## src/rtl/piso_ctrl_pkg.sv

```systemverilog
// Shared encodings and sizing helpers for the framed PISO transmit controller.
package piso_ctrl_pkg;

  localparam logic [1:0] ST_IDLE  = 2'd0;
  localparam logic [1:0] ST_START = 2'd1;
  localparam logic [1:0] ST_DATA  = 2'd2;
  localparam logic [1:0] ST_STOP  = 2'd3;

  localparam logic LINE_IDLE = 1'b1;

  typedef enum logic [1:0] {
    S_IDLE  = ST_IDLE,
    S_START = ST_START,
    S_DATA  = ST_DATA,
    S_STOP  = ST_STOP
  } state_e;

  // Counter width that can hold 0..n-1, never narrower than one bit.
  function automatic int unsigned cnt_width(input int unsigned n);
    return (n > 1) ? $clog2(n) : 1;
  endfunction

endpackage

```

## src/rtl/bit_tick_timer.sv

```systemverilog
// Bit-period down-counter: tick_c marks the last clock of each BIT_CYCLES period.
module bit_tick_timer
  import piso_ctrl_pkg::*;
#(
  parameter int unsigned BIT_CYCLES = 1
) (
  input  logic clk,
  input  logic rst,
  input  logic clr,
  output logic tick_c
);

  localparam int unsigned   TW     = cnt_width(BIT_CYCLES);
  localparam logic [TW-1:0] RELOAD = TW'(BIT_CYCLES - 1);

  logic [TW-1:0] cnt;

  // Reload on clear or at terminal count so the next period starts cleanly.
  always_ff @(posedge clk) begin
    if (rst || clr || tick_c) cnt <= RELOAD;
    else                      cnt <= cnt - TW'(1);
  end

  assign tick_c = (cnt == '0);

endmodule

```

## src/rtl/piso_frame_tx_ctrl.sv

```systemverilog
// Framed serial transmitter: accepts a word, sends start bit, WIDTH data bits MSB first, stop bit.
module piso_frame_tx_ctrl
  import piso_ctrl_pkg::*;
#(
  parameter int unsigned WIDTH      = 4,
  parameter int unsigned BIT_CYCLES = 1
) (
  input  logic             clk,
  input  logic             rst,
  input  logic [WIDTH-1:0] in_data,
  input  logic             in_valid,
  output logic             in_ready,
  output logic             serial_out,
  output logic             busy,
  output logic             done
);

  localparam int unsigned   BW       = cnt_width(WIDTH);
  localparam logic [BW-1:0] LAST_BIT = BW'(WIDTH - 1);

  state_e           state, state_n;
  logic [WIDTH-1:0] shift_reg, shift_n;
  logic [BW-1:0]    bit_cnt, bit_n;
  logic             serial_n, busy_n, done_n, ready_n;
  logic             tick_c;
  logic             timer_clr_c;

  assign timer_clr_c = (state == S_IDLE);

  bit_tick_timer #(
    .BIT_CYCLES (BIT_CYCLES)
  ) u_timer (
    .clk    (clk),
    .rst    (rst),
    .clr    (timer_clr_c),
    .tick_c (tick_c)
  );

  always_ff @(posedge clk) begin
    if (rst) begin
      state      <= S_IDLE;
      shift_reg  <= '0;
      bit_cnt    <= '0;
      serial_out <= LINE_IDLE;
      busy       <= 1'b0;
      done       <= 1'b0;
      in_ready   <= 1'b1;
    end else begin
      state      <= state_n;
      shift_reg  <= shift_n;
      bit_cnt    <= bit_n;
      serial_out <= serial_n;
      busy       <= busy_n;
      done       <= done_n;
      in_ready   <= ready_n;
    end
  end

  always_comb begin
    state_n = state;
    shift_n = shift_reg;
    bit_n   = bit_cnt;

    unique case (state)
      S_IDLE: begin
        if (in_valid) begin
          shift_n = in_data;
          state_n = S_START;
        end
      end
      S_START: begin
        if (tick_c) begin
          state_n = S_DATA;
          bit_n   = '0;
        end
      end
      S_DATA: begin
        if (tick_c) begin
          shift_n = {shift_reg[WIDTH-2:0], 1'b0};
          if (bit_cnt == LAST_BIT) state_n = S_STOP;
          else                     bit_n   = bit_cnt + BW'(1);
        end
      end
      S_STOP: begin
        if (tick_c) state_n = S_IDLE;
      end
      default: state_n = S_IDLE;
    endcase

    // Outputs are registered, so they are derived from the upcoming state.
    unique case (state_n)
      S_START: serial_n = 1'b0;
      S_DATA:  serial_n = shift_n[WIDTH-1];
      default: serial_n = LINE_IDLE;
    endcase
    busy_n  = (state_n != S_IDLE);
    ready_n = (state_n == S_IDLE);
    done_n  = (state == S_STOP) && (state_n == S_IDLE);
  end

endmodule

```

## config.mk

```make
export PLATFORM = asap7
export DESIGN_NAME = piso_frame_tx_ctrl
export DESIGN_NICKNAME = d
export VERILOG_FILES = /design/src/rtl/piso_ctrl_pkg.sv /design/src/rtl/bit_tick_timer.sv /design/src/rtl/piso_frame_tx_ctrl.sv
export SDC_FILE = /design/constraint.sdc
export NUM_CORES = 1
export LEC_CHECK = 0
export BUFFER_PORTS_ARGS = -buffer_cell BUFx3_ASAP7_75t_R
export CORE_UTILIZATION = 51
export CORNER = BC
export CTS_BUF_LIST = BUFx8_ASAP7_75t_R
export CTS_CLUSTER_SIZE = 40
export DETAILED_ROUTE_END_ITERATION = 10
export GPL_TIMING_DRIVEN = 0
export MAX_ROUTING_LAYER = M5
export PLACE_DENSITY = 0.86
export SYNTH_ARGS = -nofsm -noshare
export SYNTH_HDL_FRONTEND = slang
export SYNTH_SLANG_ARGS = --single-unit
export TNS_END_PERCENT = 50
```

## constraint.sdc

```tcl
# times in ps, capacitances in fF
create_clock -name clk -period 160 [get_ports clk]
set_clock_uncertainty 10 [all_clocks]
set_input_delay 32 -clock clk [delete_from_list [all_inputs] [get_ports clk]]
set_output_delay 32 -clock clk [all_outputs]
set_load 10 [all_outputs]
```

==> results.md, run 1 <==
- CTS H-Tree Depth: 1
- Failing checks: setup timing
- Routed vias/inst: slightly above 5
- I/O pin count: 11
- Post-CTS Hold Fix Bufs: 0
- Hold EP: bit_cnt[1]
- Register area share after synthesis: ~43%
- Fin crit share: 102.4%
- Antenna cells: 0
- First-pass GRT wire length: 242 um
- Hold Path Class: in -> reg
- CTS tree: built
- WL final: 140 um
- Skew-Pair Late Insertion Delay: 32 ps
- Clock power frac: 36.4%
- Area after DPL: 10.48 sq um
- FF-to-FF setup slack: -4 ps
- YS warnings: 1
- Critical setup path kind: reg -> reg
- Sw frac: 25.81%
- WP data arrival: ~180 ps
- Hpwl dp: 96.40 um
- Wire per inst: 1.167 um
- Outcome: finished, violations left
- # rows: 15
- Max_cap viols: 0
- Sequential Power Share: about 40%
- Leakage: 7.427 nW
- DRC violations left: 0
- Min Tclk post-route: between 150 and 200 ps
- DR vias: 620
- Fill count: 87
- Final setup margin: -3.910 ps
- Measured slew at the worst slew-check pin: 32.77 ps
- GP Congestion: 0.5013
- GRT Overall Usage: ~7%
- Net Sw Power: 91.42 uW
- Gate power share: between 20% and 30%
- Rel. slew slack: 89.76%
- Reg-to-Reg Start: state[0]
- Post-Syn Area: 8.763 sq um
- CTS root buffer: BUFx8
- Final core occ: 70.70%
- Syn_nets: a little under 80
- Num CTS Buffers: 3
- Critical R2R Capture: serial_out
- Worst-case reg-to-reg path depth: 6
- Worst EP required: 179 ps
- I/O Buffers: 9
- Reg area: approximately 3.8 sq um
- Power Total: ~350 uW
- Peak VDD IR: approximately 9.7 mV
- Unrepaired setup endpoints after global routing: true
- Fin. Hold Viols: 0
- CTS Sinks: 13
- First-pass DRT Iterations: 2
- Clock-pin slew on the worst setup and hold paths: about 9 ps
- Largest net degree at the start of global routing: 8
- Final Cell Area: ~12 sq um
- CTS Buffer Depth: 2
- Die X: 6.145 um
- Worst Setup Start Kind: flop
- Synth Instances: 70
- Max Freq: 6101 MHz
- Final Max Slew Viols: 0
- Vias in the first global route: 620
- Core ar.: 16.62 sq um
- Min-delay src: rst
- Synthesized area per cell: 0.1252 sq um
- Die ar.: 37.76 sq um
- Initial Utilization: a little over half
- Int Pwr: approximately 260 uW
- Max reg flops: 4
- Iteration-0 DRC Markers: 7
- Synth unique cells: 20
- Die H: roughly 6.1 um
- Synth-to-Final Area Change: 34.10%
- DRT antenna net count: 0
- Net count, final: 98
- CP max FO: 5
- Hold path cells: 2
- GR Overflow Total: 0
- Footprint of the multi-input gates: 3.995 sq um
- Worst setup EP type: flop
- Setup violators final: 2
- Synthesized flop and latch total: 13
- P per Cell Area: 30140 nW/um^2
- Post-Place Worst Slack: -13.83 ps
- Fraction of layout cells with a size suffix above 1: 41.11%
-- timing repair --
| item | in CTS | in global routing |
|---|---|---|
| pin swaps | 4 | 1 |
| endpoints found under the setup margin | 2 | 2 |
| setup buffers | 7 | 0 |
| resized for setup | 3 | 0 |
-- worst max path at each step --
stage | startpoint | end | cells past startpoint
after global routing | state[0] | serial_out | 6
after detailed placement | u_timer.cnt | busy | 5
after floorplan | state[0] | serial_out | 6
after global placement | u_timer.cnt | busy | 5
after CTS | state[0] | serial_out | 6
final | state[0] | serial_out | 6
-- worst max-delay path: stages, from the launching register on --
cell	delay (ps)
DFFHQNx1	38
BUFx6f	16
AND3x1	21
AO31x2	22
NOR2x1	9
OR5x1	30
OA21x2	14
-- per-stage QoR --
step                hold WS (ps)  std cells  setup TNS [ps]
floorplan                  34.77         70          -11.35
CTS                        2.489        120          -3.118
detailed placement         36.98        109          -29.44
finish                     2.369        120          -4.611
global placement           36.76        109          -25.90
global route               2.791        120          -9.156
-- area by class of cell --
| type | instances | area share (%) |
|---|---|---|
| Tie cell | 1 | 0.3722 |
| Tap cell | 30 | 7.444 |
| Sequential cell | 13 | 32.38 |
| Timing Repair Buffer | 16 | 11.91 |
| Inverter | 15 | 5.955 |
| Clock buffer | 3 | 4.466 |
| Buffer | 3 | 3.102 |
| Clock inverter | 1 | 0.3722 |
| Multi-Input combinational cell | 38 | 33.99 |
-- cell families (layout without fill, tap and decap cells) --
family / after synthesis / count (layout) / share of synthesized area, %
AOI/OAI and AO/OA: 18 / 18 / 22.80
xor gates and xnor gates: 1 / 1 / 1.830
and+or+nand+nor: 19 / 19 / 19.63
buffers and inverters: 18 / 38 / 11.98
DFF: 13 / 13 / 43.26
other: 1 / 1 / 0.4992
-- synth_stat cells (all sizes together) --
library cell | instances | area share (%)
NOR2 | 6 | 6.0
BUF | 3 | 4.2
DFFHQN | 13 | 43
AO32 | 3 | 4.0
AND2 | 5 | 5.0
AO221 | 1 | 1.7
AO21 | 6 | 6.0
OR5 | 1 | 1.3
AND3 | 2 | 2.0
OR3 | 2 | 2.0
AOI21 | 2 | 2.7
OR4 | 2 | 2.3
NAND2 | 1 | 1.0
XNOR2 | 1 | 1.8
INV | 15 | 7.8
TIELO | 1 | 0.50
OA21 | 5 | 5.8
AO31 | 1 | 2.7
-- per-layer routing --
metal / global-route usage, % / vias to the layer above / wire, um
M1: - / 267 / -
M2: 9.979 / 316 / 51
M3: 11.24 / 27 / 73
M4: 2.009 / 10 / 9
M5: 2.670 / 0 / 5
M6: - / 0 / 0
M7: - / - / 0
-- cell usage in the layout (no fill, tap or decap) --
master    count
AO32x1        3
BUFx2         1
AND2x4        2
BUFx6f        2
BUFx3        16
OR5x1         1
BUFx8         3
TIELOx1       1
DFFHQNx2      1
XNOR2x2       1
NAND2x1       1
INVx3         1
INVx2         1
OA21x2        5
DFFHQNx1     12
AND3x1        2
INVx1        14
NOR2x1        6
AND2x2        3
OR3x1         2
AO21x1        6
AO221x1       1
AO31x2        1
AOI21x1       2
OR4x1         2
-- power groups by stage --
stage                     Combinational (mW)  Clock, mW  Sequential (mW)
after floorplan                       0.0599          0            0.144
after global placement                0.0722          0            0.144
after detailed placement              0.0727          0            0.144
after CTS                             0.0841      0.129            0.141
after global routing                  0.0871      0.134            0.141
final                                 0.0842      0.129            0.141
(Power assumes the default switching activity.)
==> inputs of run 2 (changes only) <==
--- a/config.mk
+++ b/config.mk
@@ -6,7 +6,9 @@
 export NUM_CORES = 1
 export LEC_CHECK = 0
 export BUFFER_PORTS_ARGS = -buffer_cell BUFx3_ASAP7_75t_R
-export CORE_UTILIZATION = 51
+export CELL_PAD_IN_SITES_DETAIL_PLACEMENT = 0
+export CELL_PAD_IN_SITES_GLOBAL_PLACEMENT = 1
+export CORE_UTILIZATION = 40
 export CORNER = BC
 export CTS_BUF_LIST = BUFx8_ASAP7_75t_R
 export CTS_CLUSTER_SIZE = 40
@@ -14,6 +16,7 @@
 export GPL_TIMING_DRIVEN = 0
 export MAX_ROUTING_LAYER = M5
 export PLACE_DENSITY = 0.86
+export RECOVER_POWER = 25
 export SYNTH_ARGS = -nofsm -noshare
 export SYNTH_HDL_FRONTEND = slang
 export SYNTH_SLANG_ARGS = --single-unit
==> run 2 against run 1 <==
The run still ends with setup timing unresolved. Global-route usage down 1.0 points. First-iteration DRC count rose by 100%. Die area up 18%. Utilization is 14 points lower. Critical path depth did not move. Sequential cell count stayed put. Register-to-register slack about the same. Power grew 1.4%. Sequential power about the same. Clock power hardly changed. Worst hold slack improved by 0.53 ps. Fmax grew 0.61%. Highest routed layer unchanged.
==> results.md, run 2 (synthesis results as in run 1) <==
- Outcome: finished, violations left (unchanged)
- Failing checks: setup timing (unchanged)
- Max_cap viols: 0 (unchanged)
- Min-delay src: rst (unchanged)
- Final setup margin: -2.919 ps (was -3.910 ps)
- Top delay family on crit path: simple AND/OR/NAND/NOR gates (unchanged)
- CTS root buffer: BUFx8 (unchanged)
- Worst EP required: 179 ps (about the same)
- GP Congestion: 0.4739 (was 0.5013)
- Clock-pin slew on the worst setup and hold paths: 9 ps (about the same)
- FF-to-FF setup slack: -3 ps (was -4 ps)
- DRC violations left: 0 (unchanged)
- DRT antenna net count: 0 (unchanged)
- Antenna cells: 0 (unchanged)
- Wire per inst: 1.177 um (was 1.167 um)
- Min Tclk post-route: 162.9 ps (was 163.9 ps)
- WL final: 146 um (was 140 um)
- Worst Setup Start Kind: flop (unchanged)
- Die H: 6.680 um (was 6.145 um)
- First-pass GRT wire length: 244 um (was 242 um)
- Post-Place Worst Slack: -13.83 ps (about the same)
- Max Freq: 6138 MHz (was 6101 MHz)
- Peak VDD IR: 11.13 mV (was 9.662 mV)
- Critical R2R Capture: serial_out (unchanged)
- CTS H-Tree Depth: 1 (unchanged)
- Synth-to-Final Area Change: 37.10% (was 34.10%)
- Die X: 6.680 um (was 6.145 um)
- DR vias: 634 (was 620)
- Die ar.: 44.62 sq um (was 37.76 sq um)
- Worst setup EP type: flop (unchanged)
- Skew-Pair Late Insertion Delay: 33 ps (was 32 ps)
- Fraction of layout cells with a size suffix above 1: 43.33% (was 41.11%)
- Net count, final: 98 (unchanged)
- Vias in the first global route: 628 (was 620)
- Worst-case reg-to-reg path depth: 6 (unchanged)
- Hold EP: bit_cnt[1] (unchanged)
- Slowest cell on crit path: DFFHQNx1 (unchanged)
- Routed vias/inst: 5.113 (was 5.167)
- Rel. slew slack: 89.10% (was 89.76%)
- Final core occ: 56.36% (was 70.70%)
- Most frequent cells in the layout: BUFx3, INVx1, DFFHQNx1, NOR2x1, AO21x1 (unchanged)
- Hold Path Class: in -> reg (unchanged)
- Max reg flops: 4 (unchanged)
- P per Cell Area: 29900 nW/um^2 (was 30140 nW/um^2)
- Critical setup path kind: reg -> reg (unchanged)
- CTS Sinks: 13 (unchanged)
- Power Total: 359.2 uW (was 354.2 uW)
- Fin. Hold Viols: 0 (unchanged)
- Largest net degree at the start of global routing: 9 (was 8)
- Setup violators final: 2 (unchanged)
- GR Overflow Total: 0 (unchanged)
- Core ar.: 21.32 sq um (was 16.62 sq um)
- Hold path cells: 2 (unchanged)
- CP max FO: 7 (was 5)
- Measured slew at the worst slew-check pin: 34.87 ps (was 32.77 ps)
- Unrepaired setup endpoints after global routing: true (unchanged)
- CTS Buffer Depth: 2 (unchanged)
- CTS tree: built (unchanged)
- Most common cell after layout, fill and taps aside: BUFx3 (unchanged)
- Leakage: 7.581 nW (was 7.427 nW)
- I/O Buffers: 9 (unchanged)
- I/O pin count: 11 (unchanged)
- Iteration-0 DRC Markers: 14 (was 7)
- Hpwl dp: 102.8 um (was 96.40 um)
- Critical path buffers and inverters: 2 (was 1)
- WP data arrival: 182 ps (was 183 ps)
- CP cell instances: BUFx6f > INVx4 > AND2x4 > XNOR2x2 > OR5x1 > OA21x2 (was BUFx6f > AND3x1 > AO31x2 > NOR2x1 > OR5x1 > OA21x2)
- Max stage delay on crit path: 37 ps (was 38 ps)
- Initial Utilization: 41.11% (was 52.72%)
- Num CTS Buffers: 3 (unchanged)
- First-pass DRT Iterations: 3 (was 2)
- GRT Overall Usage: 5.908% (was 6.930%)
- Final Max Slew Viols: 0 (unchanged)
- # rows: 17 (was 15)
- Fin crit share: 101.8% (was 102.4%)
- Reg-to-Reg Start: state[0] (unchanged)
[run 2: cell count changes in the layout (fill, tap and decap cells not counted)]
cell | before | now
INVx4 | 0 | 1
INVx2 | 1 | 2
AND3x1 | 2 | 1
AND3x4 | 0 | 1
INVx3 | 1 | 0
INVx1 | 14 | 13
[run 2: where the power goes]
part	internal [mW]	switching, mW	leakage (nW)
Sequential	0.136	0.00554	2.09
Combinational	0.0434	0.0445	5.02
Clock	0.0861	0.0436	0.473
[run 2: worst max-delay path by stage]
stage                start         end  slack (ps)  cells after the start
4_1_cts           state[0]  serial_out          -5                      6
6_report          state[0]  serial_out          -3                      6
3_5_place_dp      state[0]  serial_out         -14                      6
3_3_place_gp   u_timer.cnt        busy         -13                      5
5_1_grt           state[1]  serial_out          -5                      6
2_1_floorplan     state[0]  serial_out          -7                      6
[run 2: final cells by class]
class | count | area [sq um]
timing repair buffer | 16 | 1.400
clock inverter | 1 | 0.04374
clock buffer | 3 | 0.5249
tap | 34 | 0.9914
tie | 1 | 0.04374
inverter | 15 | 0.7290
fill | 120 | 9.302
sequential | 13 | 3.805
multi-input combinational | 38 | 4.112
buffer | 3 | 0.3645
[run 2: per-layer routing]
layer  wire length (um)  track usage [%]  vias up
M6                    0                -        0
M3                   72            8.782       27
M7                    0                -        -
M1                    -                -      267
M4                   10            1.749       10
M2                   57            8.893      330
M5                    6            2.886        0
[run 2: metrics by stage]
stage / instance area [sq um] / hold slack (ps) / TNS (ps) / instances
global route: 12.01 / 3.510 / -7.952 / 124
global placement: 10.60 / 37.10 / -28.97 / 113
detailed placement: 10.60 / 37.57 / -30.07 / 113
CTS: 11.61 / 2.998 / -7.906 / 121
floorplan: 8.821 / 34.77 / -11.35 / 70
finish: 12.01 / 2.898 / -3.076 / 124
[run 2: worst register-to-register path, delay by kind of cell (launching register included)]
kind | cells | stage delay (ps)
compound gates | 1 | 14
simple gates | 2 | 47
flops | 1 | 37
xor+xnor | 1 | 26
buf+inv | 2 | 26
[run 2: repair_timing]
action | in CTS | in global routing
gates resized for setup | 3 | 3
cloned | 0 | 0
hold buffers | 0 | 0
pin swaps | 2 | 4
setup endpoints to repair | 2 | 3
setup buffers | 4 | 3
